--- src/rtl/layer_ram_controller_if.sv ---
// Handshake and RAM-port bundle for layer_ram_controller.
// slave is the controller side; master is the network controller plus RAMs.
interface layer_ram_controller_if #(
  parameter int DW = 8,
  parameter int AW = 8
);
  logic                 start;
  logic [1:0]           layer;
  logic                 done;
  logic                 busy;
  logic                 rd_en;
  logic [AW-1:0]        w_addr;
  logic [AW-1:0]        x_addr;
  logic signed [DW-1:0] w_data;
  logic signed [DW-1:0] x_data;
  logic                 y_we;
  logic [AW-1:0]        y_addr;
  logic signed [DW-1:0] y_data;

  modport slave (
    input  start, layer, w_data, x_data,
    output done, busy, rd_en, w_addr, x_addr, y_we, y_addr, y_data
  );

  modport master (
    output start, layer, w_data, x_data,
    input  done, busy, rd_en, w_addr, x_addr, y_we, y_addr, y_data
  );
endinterface

--- src/rtl/layer_ram_controller.sv ---
// Sequences one fully-connected layer: reads N weights/activations per neuron,
// accumulates signed products, writes the scaled and saturated result back.
module layer_ram_controller #(
  parameter int DW   = 8,
  parameter int N    = 4,
  parameter int FRAC = 4,
  parameter int AW   = 8
) (
  input  logic                  clk,
  input  logic                  reset,
  layer_ram_controller_if.slave bus
);

  localparam int CW   = $clog2(N);
  localparam int ACCW = 2 * DW + CW;
  localparam logic [CW-1:0]          LAST    = CW'(N - 1);
  localparam logic signed [ACCW-1:0] YMAX    = ACCW'((1 << (DW - 1)) - 1);
  localparam logic signed [ACCW-1:0] YMIN    = ~YMAX;
  localparam logic signed [DW-1:0]   YMAX_DW = {1'b0, {(DW - 1){1'b1}}};
  localparam logic signed [DW-1:0]   YMIN_DW = {1'b1, {(DW - 1){1'b0}}};

  typedef enum logic [2:0] {
    IDLE,
    READ,
    DRAIN,
    WRITE,
    DONE
  } state_t;

  state_t                  state;
  state_t                  state_next;
  logic [1:0]              layer_q;
  logic [CW-1:0]           n;
  logic [CW-1:0]           i;
  logic signed [ACCW-1:0]  acc;
  logic signed [2*DW-1:0]  prod_raw;
  logic signed [ACCW-1:0]  prod;
  logic signed [ACCW-1:0]  shifted;
  logic signed [DW-1:0]    y_sat;

  logic                    done_c;
  logic                    rd_en_c;
  logic                    y_we_c;
  logic [AW-1:0]           w_addr_c;
  logic [AW-1:0]           x_addr_c;
  logic [AW-1:0]           y_addr_c;
  logic signed [DW-1:0]    y_data_c;

  always_comb begin
    prod_raw = (2 * DW)'(bus.w_data) * (2 * DW)'(bus.x_data);
    prod     = ACCW'(prod_raw);
    shifted  = acc >>> FRAC;
    if (shifted > YMAX)
      y_sat = YMAX_DW;
    else if (shifted < YMIN)
      y_sat = YMIN_DW;
    else
      y_sat = shifted[DW-1:0];
  end

  always_ff @(posedge clk or negedge reset) begin
    if (!reset)
      state <= IDLE;
    else
      state <= state_next;
  end

  // Read data trails rd_en by one cycle: the first READ cycle of a neuron has
  // nothing to add yet, and DRAIN picks up the product of the last read.
  always_ff @(posedge clk or negedge reset) begin
    if (!reset) begin
      layer_q <= '0;
      n       <= '0;
      i       <= '0;
      acc     <= '0;
    end else begin
      case (state)
        IDLE: begin
          if (bus.start && bus.layer != 2'd3) begin
            layer_q <= bus.layer;
            n       <= '0;
            i       <= '0;
            acc     <= '0;
          end
        end
        READ: begin
          i <= i + 1'b1;
          if (i != '0)
            acc <= acc + prod;
        end
        DRAIN: acc <= acc + prod;
        WRITE: begin
          if (n != LAST) begin
            n   <= n + 1'b1;
            i   <= '0;
            acc <= '0;
          end
        end
        default: ;
      endcase
    end
  end

  always_comb begin
    state_next = state;
    done_c     = 1'b0;
    rd_en_c    = 1'b0;
    y_we_c     = 1'b0;
    w_addr_c   = '0;
    x_addr_c   = '0;
    y_addr_c   = '0;
    y_data_c   = '0;
    case (state)
      IDLE: begin
        if (bus.start)
          state_next = (bus.layer == 2'd3) ? DONE : READ;
      end
      READ: begin
        rd_en_c  = 1'b1;
        w_addr_c = AW'(layer_q) * AW'(N * N) + AW'(n) * AW'(N) + AW'(i);
        x_addr_c = AW'(layer_q) * AW'(N) + AW'(i);
        if (i == LAST)
          state_next = DRAIN;
      end
      DRAIN: state_next = WRITE;
      WRITE: begin
        y_we_c     = 1'b1;
        y_addr_c   = (AW'(layer_q) + AW'(1)) * AW'(N) + AW'(n);
        y_data_c   = y_sat;
        state_next = (n == LAST) ? DONE : READ;
      end
      DONE: begin
        done_c     = 1'b1;
        state_next = IDLE;
      end
      default: state_next = IDLE;
    endcase
  end

  assign bus.done   = done_c;
  assign bus.busy   = (state != IDLE);
  assign bus.rd_en  = rd_en_c;
  assign bus.w_addr = w_addr_c;
  assign bus.x_addr = x_addr_c;
  assign bus.y_we   = y_we_c;
  assign bus.y_addr = y_addr_c;
  assign bus.y_data = y_data_c;

  strobe_exclusive: assert property (@(posedge clk) disable iff (!reset) !(rd_en_c && y_we_c));

endmodule

--- src/flat_wrapper.sv ---
// flat-port wrapper written by rule: the top's interface ports become plain ports
module layer_ram_controller_flat 
#(
  parameter int DW   = 8,
  parameter int N    = 4,
  parameter int FRAC = 4,
  parameter int AW   = 8
)
  (clk, reset, bus_start, bus_layer, bus_w_data, bus_x_data, bus_done, bus_busy, bus_rd_en, bus_w_addr, bus_x_addr, bus_y_we, bus_y_addr, bus_y_data);
  layer_ram_controller_if #(.DW(DW), .AW(AW)) bus_i ();
  input  logic clk;
  input  logic reset;
  input wire logic [$bits(bus_i.start)-1:0] bus_start;
  input wire logic [$bits(bus_i.layer)-1:0] bus_layer;
  input wire logic [$bits(bus_i.w_data)-1:0] bus_w_data;
  input wire logic [$bits(bus_i.x_data)-1:0] bus_x_data;
  output wire logic [$bits(bus_i.done)-1:0] bus_done;
  output wire logic [$bits(bus_i.busy)-1:0] bus_busy;
  output wire logic [$bits(bus_i.rd_en)-1:0] bus_rd_en;
  output wire logic [$bits(bus_i.w_addr)-1:0] bus_w_addr;
  output wire logic [$bits(bus_i.x_addr)-1:0] bus_x_addr;
  output wire logic [$bits(bus_i.y_we)-1:0] bus_y_we;
  output wire logic [$bits(bus_i.y_addr)-1:0] bus_y_addr;
  output wire logic [$bits(bus_i.y_data)-1:0] bus_y_data;
  assign bus_i.start = bus_start;
  assign bus_i.layer = bus_layer;
  assign bus_i.w_data = bus_w_data;
  assign bus_i.x_data = bus_x_data;
  assign bus_done = bus_i.done;
  assign bus_busy = bus_i.busy;
  assign bus_rd_en = bus_i.rd_en;
  assign bus_w_addr = bus_i.w_addr;
  assign bus_x_addr = bus_i.x_addr;
  assign bus_y_we = bus_i.y_we;
  assign bus_y_addr = bus_i.y_addr;
  assign bus_y_data = bus_i.y_data;
  layer_ram_controller #(.DW(DW), .N(N), .FRAC(FRAC), .AW(AW)) u_core (.clk(clk), .reset(reset), .bus(bus_i));
endmodule
--- config.mk ---
export PLATFORM = ihp-sg13g2
export DESIGN_NAME = layer_ram_controller_flat
export DESIGN_NICKNAME = d
export VERILOG_FILES = /design/src/rtl/layer_ram_controller_if.sv /design/src/rtl/layer_ram_controller.sv /design/src/flat_wrapper.sv
export SDC_FILE = /design/constraint.sdc
export NUM_CORES = 1
export LEC_CHECK = 0
export ABC_CLOCK_PERIOD_IN_PS = 4100
export BUFFER_PORTS_ARGS = -buffer_cell sg13g2_buf_2
export CAP_MARGIN = 20
export CORE_UTILIZATION = 61
export DETAILED_ROUTE_END_ITERATION = 10
export MAX_ROUTING_LAYER = Metal4
export PLACE_DENSITY = 0.88
export SLEW_MARGIN = 5
export SYNTH_ARGS = -nofsm -noshare
export SYNTH_HDL_FRONTEND = slang
export SYNTH_SLANG_ARGS = --single-unit
--- constraint.sdc ---
create_clock -name clk -period 4.1 [get_ports clk]
set_clock_uncertainty 0.05 [all_clocks]
set_input_delay 0.41 -clock clk [delete_from_list [all_inputs] [get_ports clk]]
set_output_delay 0.41 -clock clk [all_outputs]
set_load 0.005 [all_outputs]
==> results of run 1 <==
kinds of logic (layout without fill, tap and decap cells):
group | count (synthesis) | count (layout)
AO/OA/AOI/OAI | 244 | 244
XOR/XNOR | 153 | 153
buffers and inverters | 130 | 149
flip-flops | 27 | 27
multiplexers | 16 | 16
other | 1 | 9
AND/OR/NAND/NOR | 445 | 445
area by class of cell:
type                       count  area [um2]
sequential                    27        1320
clock buffer                   5        72.6
multi-input combinational    858        8700
fill                        1012        6420
inverter                      34         185
timing repair buffer         109         884
clock inverter                 1        5.44
tie                            9        65.3
cells in the mapped netlist:
cell type,number
sg13g2_or2_1,19
sg13g2_nand4_1,17
sg13g2_a21oi_1,64
sg13g2_nand2_1,136
sg13g2_or3_1,3
sg13g2_xor2_1,45
sg13g2_and2_1,40
sg13g2_a221oi_1,21
sg13g2_and3_1,6
sg13g2_buf_2,5
sg13g2_dfrbpq_1,27
sg13g2_tielo,1
sg13g2_nor2b_1,12
sg13g2_nand2b_1,30
sg13g2_a21o_1,21
sg13g2_nor3_1,27
sg13g2_nand2_2,1
sg13g2_xnor2_1,108
sg13g2_a22oi_1,23
sg13g2_nor4_1,12
sg13g2_buf_1,88
sg13g2_buf_8,3
sg13g2_nor2_1,103
sg13g2_and4_1,2
sg13g2_o21ai_1,113
sg13g2_inv_1,34
sg13g2_a21oi_2,2
sg13g2_nand3b_1,5
sg13g2_or4_1,2
sg13g2_nand3_1,29
sg13g2_mux2_1,16
sg13g2_and3_2,1
path summary, 6_finish.rpt:
check,end,cells past startpoint
worst max-delay path,u_core.acc[15],19
worst min-delay path,u_core.acc[1],1
worst max register to register,u_core.acc[15],19
worst min register to register,u_core.acc[1],1
max in group asynchronous,u_core.acc[4],3
min in group asynchronous,u_core.acc[12],1
stage by stage:
| step | instance area (um2) | setup WS, ns |
|---|---|---|
| 6_report | 11200 | 0.513 |
| 4_1_cts | 11200 | 0.571 |
| 3_3_place_gp | 11200 | 0.517 |
| 2_1_floorplan | 11000 | 0.921 |
| 3_5_place_dp | 11200 | 0.371 |
| 5_1_grt | 11200 | 0.217 |
worst reg2reg max path, delay by kind of cell, from the launching register on:
family          cells  stage delay [ns]
simple gates        6             0.87
xor+xnor            2             0.29
flops               1             0.19
buf+inv             2             0.29
compound gates      9             1.44
report_power, final:
group / switching [W] / internal (W) / total (W)
combinational: 0.00138 / 0.00104 / 0.00242
sequential: 0.0000925 / 0.000542 / 0.000635
clock: 0.0000556 / 0.0000459 / 0.000102
total: 0.00153 / 0.00163 / 0.00315
sequential cells by signal (all words and copies together), names as in the netlist:
signal          count
u_core.layer_q      2
u_core.state        3
u_core.i            2
u_core.n            2
u_core.acc         18
routing by layer:
layer | vias to the layer above | GRT usage [%]
Metal1 | 3468 | -
Metal2 | 2916 | 28.5
Metal3 | 249 | 13.0
Metal4 | 0 | 0.208
Metal5 | - | -
==> results by stage, run 1 <==
Outcome:
- The flow ran to the end, and the final reports show no timing, DRC or antenna violations.

Synthesis:
- Sorting the synthesized cells by area gives the leading types as sg13g2_xnor2_1 (14%), sg13g2_dfrbpq_1 (12%), sg13g2_o21ai_1 (9.3%).
- The parity-gate share of the synthesized area counting xor and xnor cells is 20.2%.
- For this run, the number of Yosys warnings is 1.
- After synthesis, the largest family of logic cells by area is simple AND/OR/NAND/NOR gates.
- The post-synthesis cell area is between 10000 and 15000 um2.
- The post-synthesis average cell area is roughly 11 um2.
- The proportion of synthesized area in mux cells is under 10%.
- The synthesized netlist devotes about 22% of its cell area to compound gates.
- The share of synthesized area in the top cell type comes to between 10 and 15%.
- The synthesized design contains 27 register bits.
- The cell count after synthesis came out at around 1.0k.
- The fraction of the yosys area taken by sequential cells is between 10% and 20%.
- The simple-gate share of the synthesized area is 34.0%.
- The biggest area consumer among synthesized cells is sg13g2_xnor2_1.
- Counting distinct cell types in the post-synthesis netlist gives 32.

Drt:
- The routed layout has 6633 vias.
- Wires add up to about 21000 um.
- The wire length on Metal4 is ~1400 um.
- The uppermost layer routed is Metal4.
- Dividing the detail-routed via count by the number of cells gives 6.36.
- In this run, the number of DRC markers left after iteration 0 of detailed routing was 540.
- After detailed routing, the Metal3 layer carries approximately 7800 um of wire.
- After detailed routing, the average wire length per cell comes to around 20 um.
- The final routed DRC violation total is 0.
- After detailed routing, the wire length on Metal2 is about 12000 um.
- In this run the remaining antenna-violating nets after routing total 0.
- The detailed-router iteration count before antenna repair is 5.

Critical path:
- For this design, the slowest cell found on the critical path is sg13g2_xor2_1.
- Along the worst path, the maximum fanout reaches 8.
- The worst setup path is launched from an input port.
- The critical path required time is approximately 4.1 ns.
- By startpoint and endpoint, the worst setup path is classified as input port to flop.
- For this run, the slowest stage of the critical path takes 0.31 ns.
- At the worst endpoint, the arrival time is 3.62 ns.
- The signal on the critical path passes through buf_2 > buf_1 > nand2_1 > xnor2_1 > xnor2_1 > xor2_1 > o21ai_1 > a21oi_1 > xnor2_1 > nand3b_1 > and3_2 > or4_1 > a221oi_1 > a21oi_2 > o21ai_1 > a21oi_2 > xnor2_1 > nor3_1 > a21o_1.
- The buffer and inverter count on the worst path is 2.
- The cell type group with the largest total delay on the critical path is XOR/XNOR gates.
- STA classifies the critical path endpoint as a flop.
- The first element of the critical path is bus_w_data[3].
- Setup slack on the worst reg-to-reg path comes out at roughly 0.86 ns.
- The launch point of the worst reg-to-reg path is u_core.acc[1].
- The cell with the most instances on the worst path is sg13g2_xnor2_1.

Pwr:
- In this run the power density over the cells is 281 nW/um2.
- The cell leakage power is roughly 440 nW.
- The design draws between 0.003 and 0.004 W.
- The maximum vdd drop is slightly above 0.007 V.

CTS:
- Clock latency on the worst-skew pair, taken at its later pin, is approximately 0.19 ns.
- The post-CTS setup buffer count is 0.
- The clock-pin slew on the worst setup and hold paths is 0.05 ns.
- The number of clock sinks is 27.
- The CTS tree is done.
- The clock root buffer is sg13g2_buf_4.
- The CTS buffer count is 5.
- The post-CTS resize count is 0.
- After clock tree synthesis, the flow added hold-fix buffers numbering 0.
- The H-tree generated during clock tree synthesis spans 2 levels.
- The longest clock path from root to sink contains 2 buffers.

Die:
- The number of tap cells inserted is 0.
- The count of pins on the block boundary is 57.
- The core outline area is approximately 18000 um2.
- The die span in y is approximately 170 um.
- The floorplan has 35 rows.
- The die is 169 um wide.
- The full die area is ~29000 um2.
- The initial standard-cell utilization of the core is a little over 60%.

Place:
- The congestion estimate from routability-driven global placement came to ~0.6.
- The number of placed cells counting well taps is approximately 1.0k.
- The number of input and output port buffers inserted is 47.
- After legalization and detailed placement, the total HPWL measured ~18000 um.

Layout:
- For this run, the post-layout net count is between 1k and 1.5k.
- In the layout the commonest cells are sg13g2_nand2_1 (136), sg13g2_o21ai_1 (113), sg13g2_xnor2_1 (108).
- The final antenna diode count is 0.
- The post-layout utilization of the core is between 60 and 70%.
- The library cell used most frequently in the layout, excluding fill and tap cells, is sg13g2_nand2_1.
- The layout overhead on the synthesized area is 2.41%.
- The count of non-filler cells in the finished layout is 1043.
- The fraction of final layout cells sized beyond drive strength 1 is 5.75%.

STA:
- The relative slew slack is 84.6%.
- The final worst-path cycle share is about 90%.
- The time the final worst path needs with I/O delays and setup is roughly 3.6 ns.
- Setup repair after global routing left no endpoint under its margin.
- The minimum hold slack is roughly 0.26 ns.
- In the final timing run, aggregate negative setup slack is 0 ns.
- Based on the critical path, the design can be clocked at up to 279 MHz.
- The max-slew violation count was 0.
- The number of setup violations in the final report is 0.
- For the pin with the worst max-slew slack, the measured transition is between 0.3 and 0.4 ns.
- The number of max-fanout violations in the final report is 0.
- The hold violation count in the final report is 0.

GRT:
- After global routing the overflow that remains totals 0.
- The number of antenna violations at the first check in global routing is 0.
- The total global routing track utilization is 13.8%.
- The number of global-route vias before repair is just over 6k.
- Entering global routing, the biggest net connects 9 pins.
- The first global-routing pass estimated 35500 um of wire.

Hold path:
- The path category of the worst min-delay check is flop to flop.
- The start point of the worst hold path is u_core.acc[1].

Flow run:
- The tool flagged a number of max-cap violations equal to 0.
No activity file was read; power rests on OpenSTA's default activity.
==> run 2, diff against run 1 <==
--- a/config.mk
+++ b/config.mk
@@ -6,12 +6,13 @@
 export NUM_CORES = 1
 export LEC_CHECK = 0
 export ABC_CLOCK_PERIOD_IN_PS = 4100
-export BUFFER_PORTS_ARGS = -buffer_cell sg13g2_buf_2
 export CAP_MARGIN = 20
 export CORE_UTILIZATION = 61
 export DETAILED_ROUTE_END_ITERATION = 10
+export DONT_BUFFER_PORTS = 1
 export MAX_ROUTING_LAYER = Metal4
-export PLACE_DENSITY = 0.88
+export PLACE_DENSITY = 0.84
+export RECOVER_POWER = 50
 export SLEW_MARGIN = 5
 export SYNTH_ARGS = -nofsm -noshare
 export SYNTH_HDL_FRONTEND = slang
==> run 2 against run 1 <==
  * Die area stayed put
  * Combinational power is 5% lower
  * Maximum frequency is 7.9% higher
  * Via count is 2.7% lower
  * Wire length is 2.3% lower
  * Critical path depth is 2 lower
  * Flip-flop and latch count stayed put
  * Worst setup slack better by 0.26 ns
  * Hold slack hardly changed
  * Utilization is 4.1 points lower
  * Final cell count is 8.3% lower
  * Critical path type unchanged
  * Critical endpoint is now u_core.acc[17]
  * Highest routed layer unchanged
==> results by stage, run 2 (synthesized netlist as in run 1, its figures left out) <==
Layout:
- The area growth from synthesis to layout is -4.18%.
- The largest registers in the layout are u_core.acc: 18 flops, u_core.state: 3 flops.
- The fill cell total of the finished layout came to 1048 (+3.6%).
- The count of non-filler cells in the finished layout is 956 (-8.3%).
- Leaving out fill and tap cells, the most frequent cells in the layout are sg13g2_nand2_1 (136), sg13g2_o21ai_1 (113), sg13g2_xnor2_1 (108).
- The register with the most flip-flops is u_core.acc.
- The library cell used most frequently in the layout, excluding fill and tap cells, is sg13g2_nand2_1.
- The number of flip-flops under the largest register name is 18 (unchanged).
- The number of nets at the end of the flow was 978 (-8.2%).
- The fraction of final layout cells sized beyond drive strength 1 was 0.941% (-4.8 points).
- The final antenna diode count came to 0 (unchanged).

Critical path:
- The worst path arrival time is 3.34 ns (-0.28 ns).
- The signal on the critical path passes through nand2_1 > xnor2_1 > xnor2_1 > xor2_1 > o21ai_1 > a21oi_1 > xnor2_1 > nand3b_1 > and3_2 > or4_1 > a221oi_1 > a21oi_2 > o21ai_1 > a21oi_2 > a221oi_1 > o21ai_1 > a22oi_1.
- The buffer and inverter count on the worst path is 0 (-2).
- The critical path in this run is classified as input port to flop.
- The slack of the worst reg-to-reg path was 0.84 ns (-0.02 ns).
- Among all stages on the critical path, the largest delay is contributed by sg13g2_xor2_1.
- The critical path required time is 4.11 ns (-0.02 ns).
- The worst stage delay on the critical path is 0.32 ns (about the same).
- The sort of element at the end of the critical path is a flop.
- The type of element launching the critical path is an input port.
- The highest fanout seen on the critical path is 14 (+6).
- The cell type group with the largest total delay on the critical path is compound AO/OA/AOI/OAI gates.

Pwr:
- The internal power of the cells is 0.00158 W (-3.1%).
- The part of the total power dissipated in the clock network came to 3.4% (+0.2 points).
- The combinational share of power is 75.6% (-1.0 points).
- The total power draw is 0.00304 W (-3.6%).
- The total power divided by cell area was 289 nW/um2 (+3.0%).
- The maximum vdd drop is 0.00730 V (+2.1%).
- The net switching power of the design is 0.00146 W (-4.2%).
- The cell leakage power is 478 nW (+7.8%).
- The switching share of total power is 48.1% (-0.27 points).
- The sequential fraction of design power was 21.1% (+1.0 points).

STA:
- The number of setup violations in the final report is 0 (unchanged).
- The max-slew violation count is 0 (unchanged).
- The relative slew slack is 78.0% (-6.6 points).
- The hold violation count in the final report is 0 (unchanged).
- The achievable clock frequency was 301 MHz (+7.9%).
- The minimum hold slack is 0.264 ns (+0.000385 ns).
- The transition time at the pin with the least slew margin came to 0.551 ns (+0.165 ns).
- Setup repair after global routing left no endpoint under its margin.
- The time the final worst path needs with I/O delays and setup is 3.32 ns (-0.262 ns).
- The final worst-path cycle share is 81.1% (-6.4 points).
- The aggregate negative setup slack came to 0 ns (unchanged).
- The number of max-fanout violations in the final report is 0 (unchanged).

GRT:
- The number of antenna violations at the first check in global routing is 0 (unchanged).
- The fraction of Metal2 tracks used by global routing came to 27.3% (-1.3 points).
- The global route total overflow came to 0 (unchanged).
- The wire length of the first global-routing pass came to 34400 um (-3.3%).
- The Metal4 usage in global routing is 0.351% (+0.14 points).
- The number of global-route vias before repair came to 5828 (-5.2%).
- The Metal3 track demand over resource in global routing is 13.1% (+0.098 points).
- After global routing, the most crowded layer is Metal2.
- The maximum number of pins on one net before global-route repair was 33 (+24).
- The total global routing track utilization is 13.5% (-0.30 points).

Drt:
- The aggregate routed wire length was 20800 um (-2.3%).
- The length of routed wiring on Metal2 is 11400 um (-5.8%).
- The wire length per cell is 21.8 um (+6.6%).
- The final antenna-violating net count is 0 (unchanged).
- The violation count after the first detailed-routing iteration is 500 (-7.4%).
- The number of vias per cell after detailed routing is 6.75 (+6.2%).
- The wire length on Metal3 was 7870 um (+0.92%).
- The detailed-router iteration count before antenna repair is 5 (unchanged).
- The final routed DRC violation total came to 0 (unchanged).
- The routed via count came to 6456 (-2.7%).
- The wire length on Metal4 is 1510 um (+9.7%).

Die:
- The count of pins on the block boundary is 57 (unchanged).
- The number of standard-cell rows in the floorplan is 35 (unchanged).
- The number of tap cells inserted is 0 (unchanged).
- The full die area is 28600 um2 (unchanged).
- The core outline area is 17700 um2 (unchanged).
- The die boundary width is 169 um (unchanged).
- The initial standard-cell utilization of the core came to 62.1% (unchanged).
- The die span in y is 169 um (unchanged).

CTS:
- The post-CTS resize count is 0 (unchanged).
- The number of clock sinks is 27 (unchanged).
- The number of buffers inserted for hold repair after clock tree synthesis is 0 (unchanged).
- The CTS tree is done.
- The clock root buffer is sg13g2_buf_4.
- The source-to-sink clock delay at the later pin of the worst-skew pair came to 0.20 ns (about the same).
- The H-tree depth came to 2 (unchanged).
- The post-CTS setup buffer count is 0 (unchanged).
- The clock-pin slew on the worst setup and hold paths is 0.05 ns (about the same).
- The CTS buffer count is 5 (unchanged).
- The maximum buffer depth of the clock tree is 2 (unchanged).

Hold path:
- The path category of the worst min-delay check is input port to async pin.

Place:
- The number of placed cells counting well taps is 950 (-8.4%).
- The number of input and output port buffers inserted is 0 (-100%).
- The half-perimeter wire length after detailed placement was 16700 um (-6.4%).
- The routability congestion estimate from global placement is 0.623 (+4.0%).

Flow run:
- The count of max-cap constraint violations is 0 (unchanged).

Outcome:
- The run finished with clean final reports.
[run 2: changes by cell type in the layout (fill, tap and decap cells not counted), sizes merged]
cell  before  now
buf      114   27
[run 2: power groups by stage]
stage	registers, W	clock network (W)	logic [W]
after floorplan	0.000571	0	0.00201
after global routing	0.000656	0.000113	0.00257
after CTS	0.000641	0.000104	0.00228
after global placement	0.000645	0	0.00222
after detailed placement	0.000647	0	0.00227
final	0.000640	0.000102	0.00230
[run 2: worst register-to-register path, delay by kind of cell, from the launching register on]
family | cells | stage delay (ns)
simple gates | 5 | 0.80
compound gates | 11 | 1.61
buf+inv | 2 | 0.29
xor+xnor | 1 | 0.16
flops | 1 | 0.23
[run 2: metal layers]
| layer | vias to the layer above | part of all wire [%] |
|---|---|---|
| Metal1 | 3291 | - |
| Metal3 | 261 | 38 |
| Metal4 | 0 | 7.3 |
| Metal5 | - | 0 |
| Metal2 | 2904 | 55 |
[run 2: cell type report]
cell class / instances / area, um2 / share of cell area, %
multi-input cells: 858 / 8700 / 82.8
clock buffers: 5 / 72.6 / 0.690
repair buffers: 22 / 160 / 1.52
tie cells: 9 / 65.3 / 0.621
flip-flops and latches: 27 / 1320 / 12.6
inverters: 34 / 185 / 1.76
clock inverters: 1 / 5.44 / 0.0518
[run 2: metrics by stage]
step / setup WS (ns) / utilization, % / instance area, um2
after CTS: 0.816 / 59.5 / 10500
after detailed placement: 0.614 / 59.1 / 10400
after global routing: 0.478 / 59.5 / 10500
after floorplan: 0.921 / - / 11000
after global placement: 0.764 / 59.1 / 10400
final: 0.775 / 59.5 / 10500
[run 2: worst paths after layout]
| kind | endpoint | start | cells after the start |
|---|---|---|---|
| setup / recovery | u_core.acc[17] | bus_w_data[3] | 17 |
| hold reg to reg | u_core.acc[14] | u_core.acc[14] | 2 |
| max in group asynchronous | u_core.layer_q[0] | reset | 0 |
| hold / removal | u_core.n[0] | reset | 0 |
| setup reg to reg | u_core.acc[17] | u_core.acc[1] | 19 |
| min in group clk | u_core.acc[14] | u_core.acc[14] | 2 |
==> run 3, diff against run 2 <==
--- a/config.mk
+++ b/config.mk
@@ -5,7 +5,7 @@
 export SDC_FILE = /design/constraint.sdc
 export NUM_CORES = 1
 export LEC_CHECK = 0
-export ABC_CLOCK_PERIOD_IN_PS = 4100
+export ABC_CLOCK_PERIOD_IN_PS = 3400
 export CAP_MARGIN = 20
 export CORE_UTILIZATION = 61
 export DETAILED_ROUTE_END_ITERATION = 10
==> constraint.sdc (replaced) <==
create_clock -name clk -period 3.4 [get_ports clk]
set_clock_uncertainty 0.05 [all_clocks]
set_input_delay 0.34 -clock clk [delete_from_list [all_inputs] [get_ports clk]]
set_output_delay 0.34 -clock clk [all_outputs]
set_load 0.005 [all_outputs]
==> run 3 against run 2 <==
  * Clock power increased by 19%
  * Hold slack got worse by 0.067 ns
  * Critical path depth increased by 1
  * Global-route usage increased by 0.077 points
  * Utilization increased by 0.49 points
  * Flip-flop and latch count unchanged
  * Critical path type is now flop to flop
  * Largest power group unchanged
==> results by stage, run 3 (synthesized netlist as in run 1, its figures left out) <==
Outcome:
- The run finished with clean final reports.

STA:
- The number of setup violations in the final report is 0 (unchanged).
- The number of max-fanout violations in the final report was 0 (unchanged).
- The final worst-path cycle share is 91.8%.
- The aggregate negative setup slack is 0 ns (unchanged).
- The time the final worst path needs with I/O delays and setup is approximately 3.1 ns.
- The achievable clock frequency is approximately 320 MHz.
- Setup repair after global routing left no endpoint under its margin.
- The transition time at the pin with the least slew margin is 0.362 ns (-0.189 ns).
- The hold violation count in the final report is 0 (unchanged).
- The max-slew violation count is 0 (unchanged).
- The relative slew slack is 85.6% (+7.6 points).

Critical path:
- STA classifies the critical path startpoint as a flop.
- The worst path arrival time is 3.13 ns (-0.21 ns).
- The worst setup path is captured at a flop.
- The worst reg2reg path endpoint is u_core.acc[17].
- The critical path's slowest cell is sg13g2_a221oi_1.
- The worst stage delay on the critical path is 0.29 ns (-0.03 ns).
- The startpoint identified for the worst register-to-register timing path is u_core.acc[1].
- Walking the worst path, the cells encountered are buf_1 > and3_1 > a21oi_1 > nor4_1 > a221oi_1 > buf_2 > o21ai_1 > a221oi_1 > nand3b_1 > and3_2 > or4_1 > a221oi_1 > a21oi_2 > o21ai_1 > a21oi_2 > a221oi_1 > o21ai_1 > a22oi_1.
- The highest fanout seen on the critical path was 7 (-7).
- The slack of the worst reg-to-reg path came to 0.28 ns (-0.56 ns).
- The depth of the worst register-to-register path is 18 (-1).
- The most numerous cell type found on the critical path is sg13g2_a221oi_1.
- The critical path required time is 3.41 ns (-0.70 ns).
- By startpoint and endpoint, the worst setup path is classified as flop to flop.

Layout:
- The fill cell total of the finished layout is 1027 (-2.0%).
- The largest registers in the layout are u_core.acc: 18 flops, u_core.state: 3 flops.
- The multi-input combinational cell area is 8710 um2 (about the same).
- The number of nets at the end of the flow is 989 (+1.1%).
- The fraction of final layout cells sized beyond drive strength 1 is 1.14% (+0.20 points).
- The number of flip-flops under the largest register name is 18 (unchanged).
- The flip-flop and latch area is 1320 um2 (unchanged).
- In the layout the commonest cells are sg13g2_nand2_1 (136), sg13g2_o21ai_1 (113), sg13g2_xnor2_1 (108).
- The final antenna diode count was 0 (unchanged).
- The post-layout utilization of the core is 60.0% (+0.49 points).
- Leaving out fill and tap cells, the most frequent cell in the layout is sg13g2_nand2_1.
- Compared with the post-synthesis result, the final layout area differs by -3.39%.
- u_core.acc holds more flip-flops than any other register.

CTS:
- The number of clock sinks is 27 (unchanged).
- The clock-pin slew on the worst setup and hold paths is 0.05 ns (about the same).
- The clock root buffer is sg13g2_buf_4.
- The maximum buffer depth of the clock tree came to 2 (unchanged).
- The number of buffers inserted for hold repair after clock tree synthesis was 0 (unchanged).
- The H-tree depth came to 2 (unchanged).
- The CTS tree is done.
- The source-to-sink clock delay at the later pin of the worst-skew pair was 0.19 ns (about the same).
- The CTS buffer count is 5 (unchanged).

Drt:
- The detailed-router iteration count before antenna repair came to 5 (unchanged).
- The violation count after the first detailed-routing iteration is 348 (-30%).
- The final routed DRC violation total is 0 (unchanged).
- The final antenna-violating net count is 0 (unchanged).
- The aggregate routed wire length came to 21100 um (+1.2%).
- The wire length per cell was 21.8 um (about the same).
- The number of vias per cell after detailed routing is 6.62 (-1.9%).
- The routed via count came to 6406 (-0.77%).

Die:
- The count of pins on the block boundary is 57 (unchanged).
- The die span in y is 169 um (unchanged).
- The number of standard-cell rows in the floorplan is 35 (unchanged).
- The initial standard-cell utilization of the core was 62.1% (unchanged).
- The full die area came to 28600 um2 (unchanged).
- The die boundary width is 169 um (unchanged).
- The number of tap cells inserted is 0 (unchanged).
- The core outline area came to 17700 um2 (unchanged).

Place:
- The number of input and output port buffers inserted is 0 (unchanged).
- The half-perimeter wire length after detailed placement came to 17000 um (+1.5%).
- The routability congestion estimate from global placement was 0.605 (-2.8%).

GRT:
- The total global routing track utilization is 13.6% (+0.077 points).
- The number of antenna violations at the first check in global routing came to 0 (unchanged).
- The wire length of the first global-routing pass is 34600 um (+0.80%).
- The global route total overflow is 0 (unchanged).
- The maximum number of pins on one net before global-route repair is 33 (unchanged).
- The number of global-route vias before repair is 5891 (+1.1%).

Pwr:
- The maximum vdd drop is 0.0254 V (+250%).
- The total power divided by cell area is 348 nW/um2 (+20%).
- The total power draw is 0.00369 W (+21%).
- The cell leakage power is 479 nW (+0.27%).

Hold path:
- The path category of the worst min-delay check is input port to async pin.

Flow run:
- The count of max-cap constraint violations was 0 (unchanged).
==> run 3: final cells by class <==
cell class                      count  share of cell area, %
Multi-Input combinational cell    858                   82.1
Sequential cell                    27                   12.5
Timing Repair Buffer               33                   2.28
Inverter                           34                   1.75
Clock buffer                        5                  0.685
Tie cell                            9                  0.616
Clock inverter                      1                 0.0514
==> run 3: through the flow <==
stage               worst slack [ns]  std cells  hold WS [ns]  cell area [um2]
CTS                            0.261        966         0.202            10600
floorplan                      0.291       1024         0.222            11000
detailed placement             0.162        960         0.257            10500
global route                  0.0152        967         0.193            10600
global placement               0.275        960         0.248            10500
finish                         0.278        967         0.197            10600
==> run 3: critical path: cells and delay by family, from the launching register on <==
kind | cells | cell delay, ns
AO/OA/AOI/OAI | 11 | 1.52
buffers and inverters | 2 | 0.29
AND/OR/NAND/NOR | 5 | 0.90
flip-flops | 1 | 0.23
==> run 3: how the worst max path moves through the flow <==
stage / startpoint / endpoint / slack, ns / cells past startpoint
after global routing: u_core.acc[1] / u_core.acc[17] / 0.02 / 17
after floorplan: bus_w_data[0] / u_core.acc[17] / 0.29 / 20
final: u_core.acc[1] / u_core.acc[17] / 0.28 / 18
after CTS: u_core.acc[1] / u_core.acc[17] / 0.26 / 17
after detailed placement: bus_w_data[1] / u_core.acc[17] / 0.16 / 17
after global placement: bus_x_data[2] / u_core.acc[17] / 0.27 / 17
==> run 3: timing repair <==
action / 4_1_cts / 5_1_grt
endpoints found under the hold margin: 0 / 0
gates resized for setup: 0 / 1
setup endpoints to repair: 0 / 4
setup buffers: 0 / 1
==> run 3: routing by layer <==
metal / track usage, % / wire length [um]
Metal3: 12.8 / 7920
Metal5: - / 0
Metal2: 27.6 / 11900
Metal4: 0.671 / 1270
==> run 3: report_power, final <==
group	internal (W)	switching (W)
clock network	0.0000553	0.0000652
registers	0.000654	0.000121
logic	0.00120	0.00159
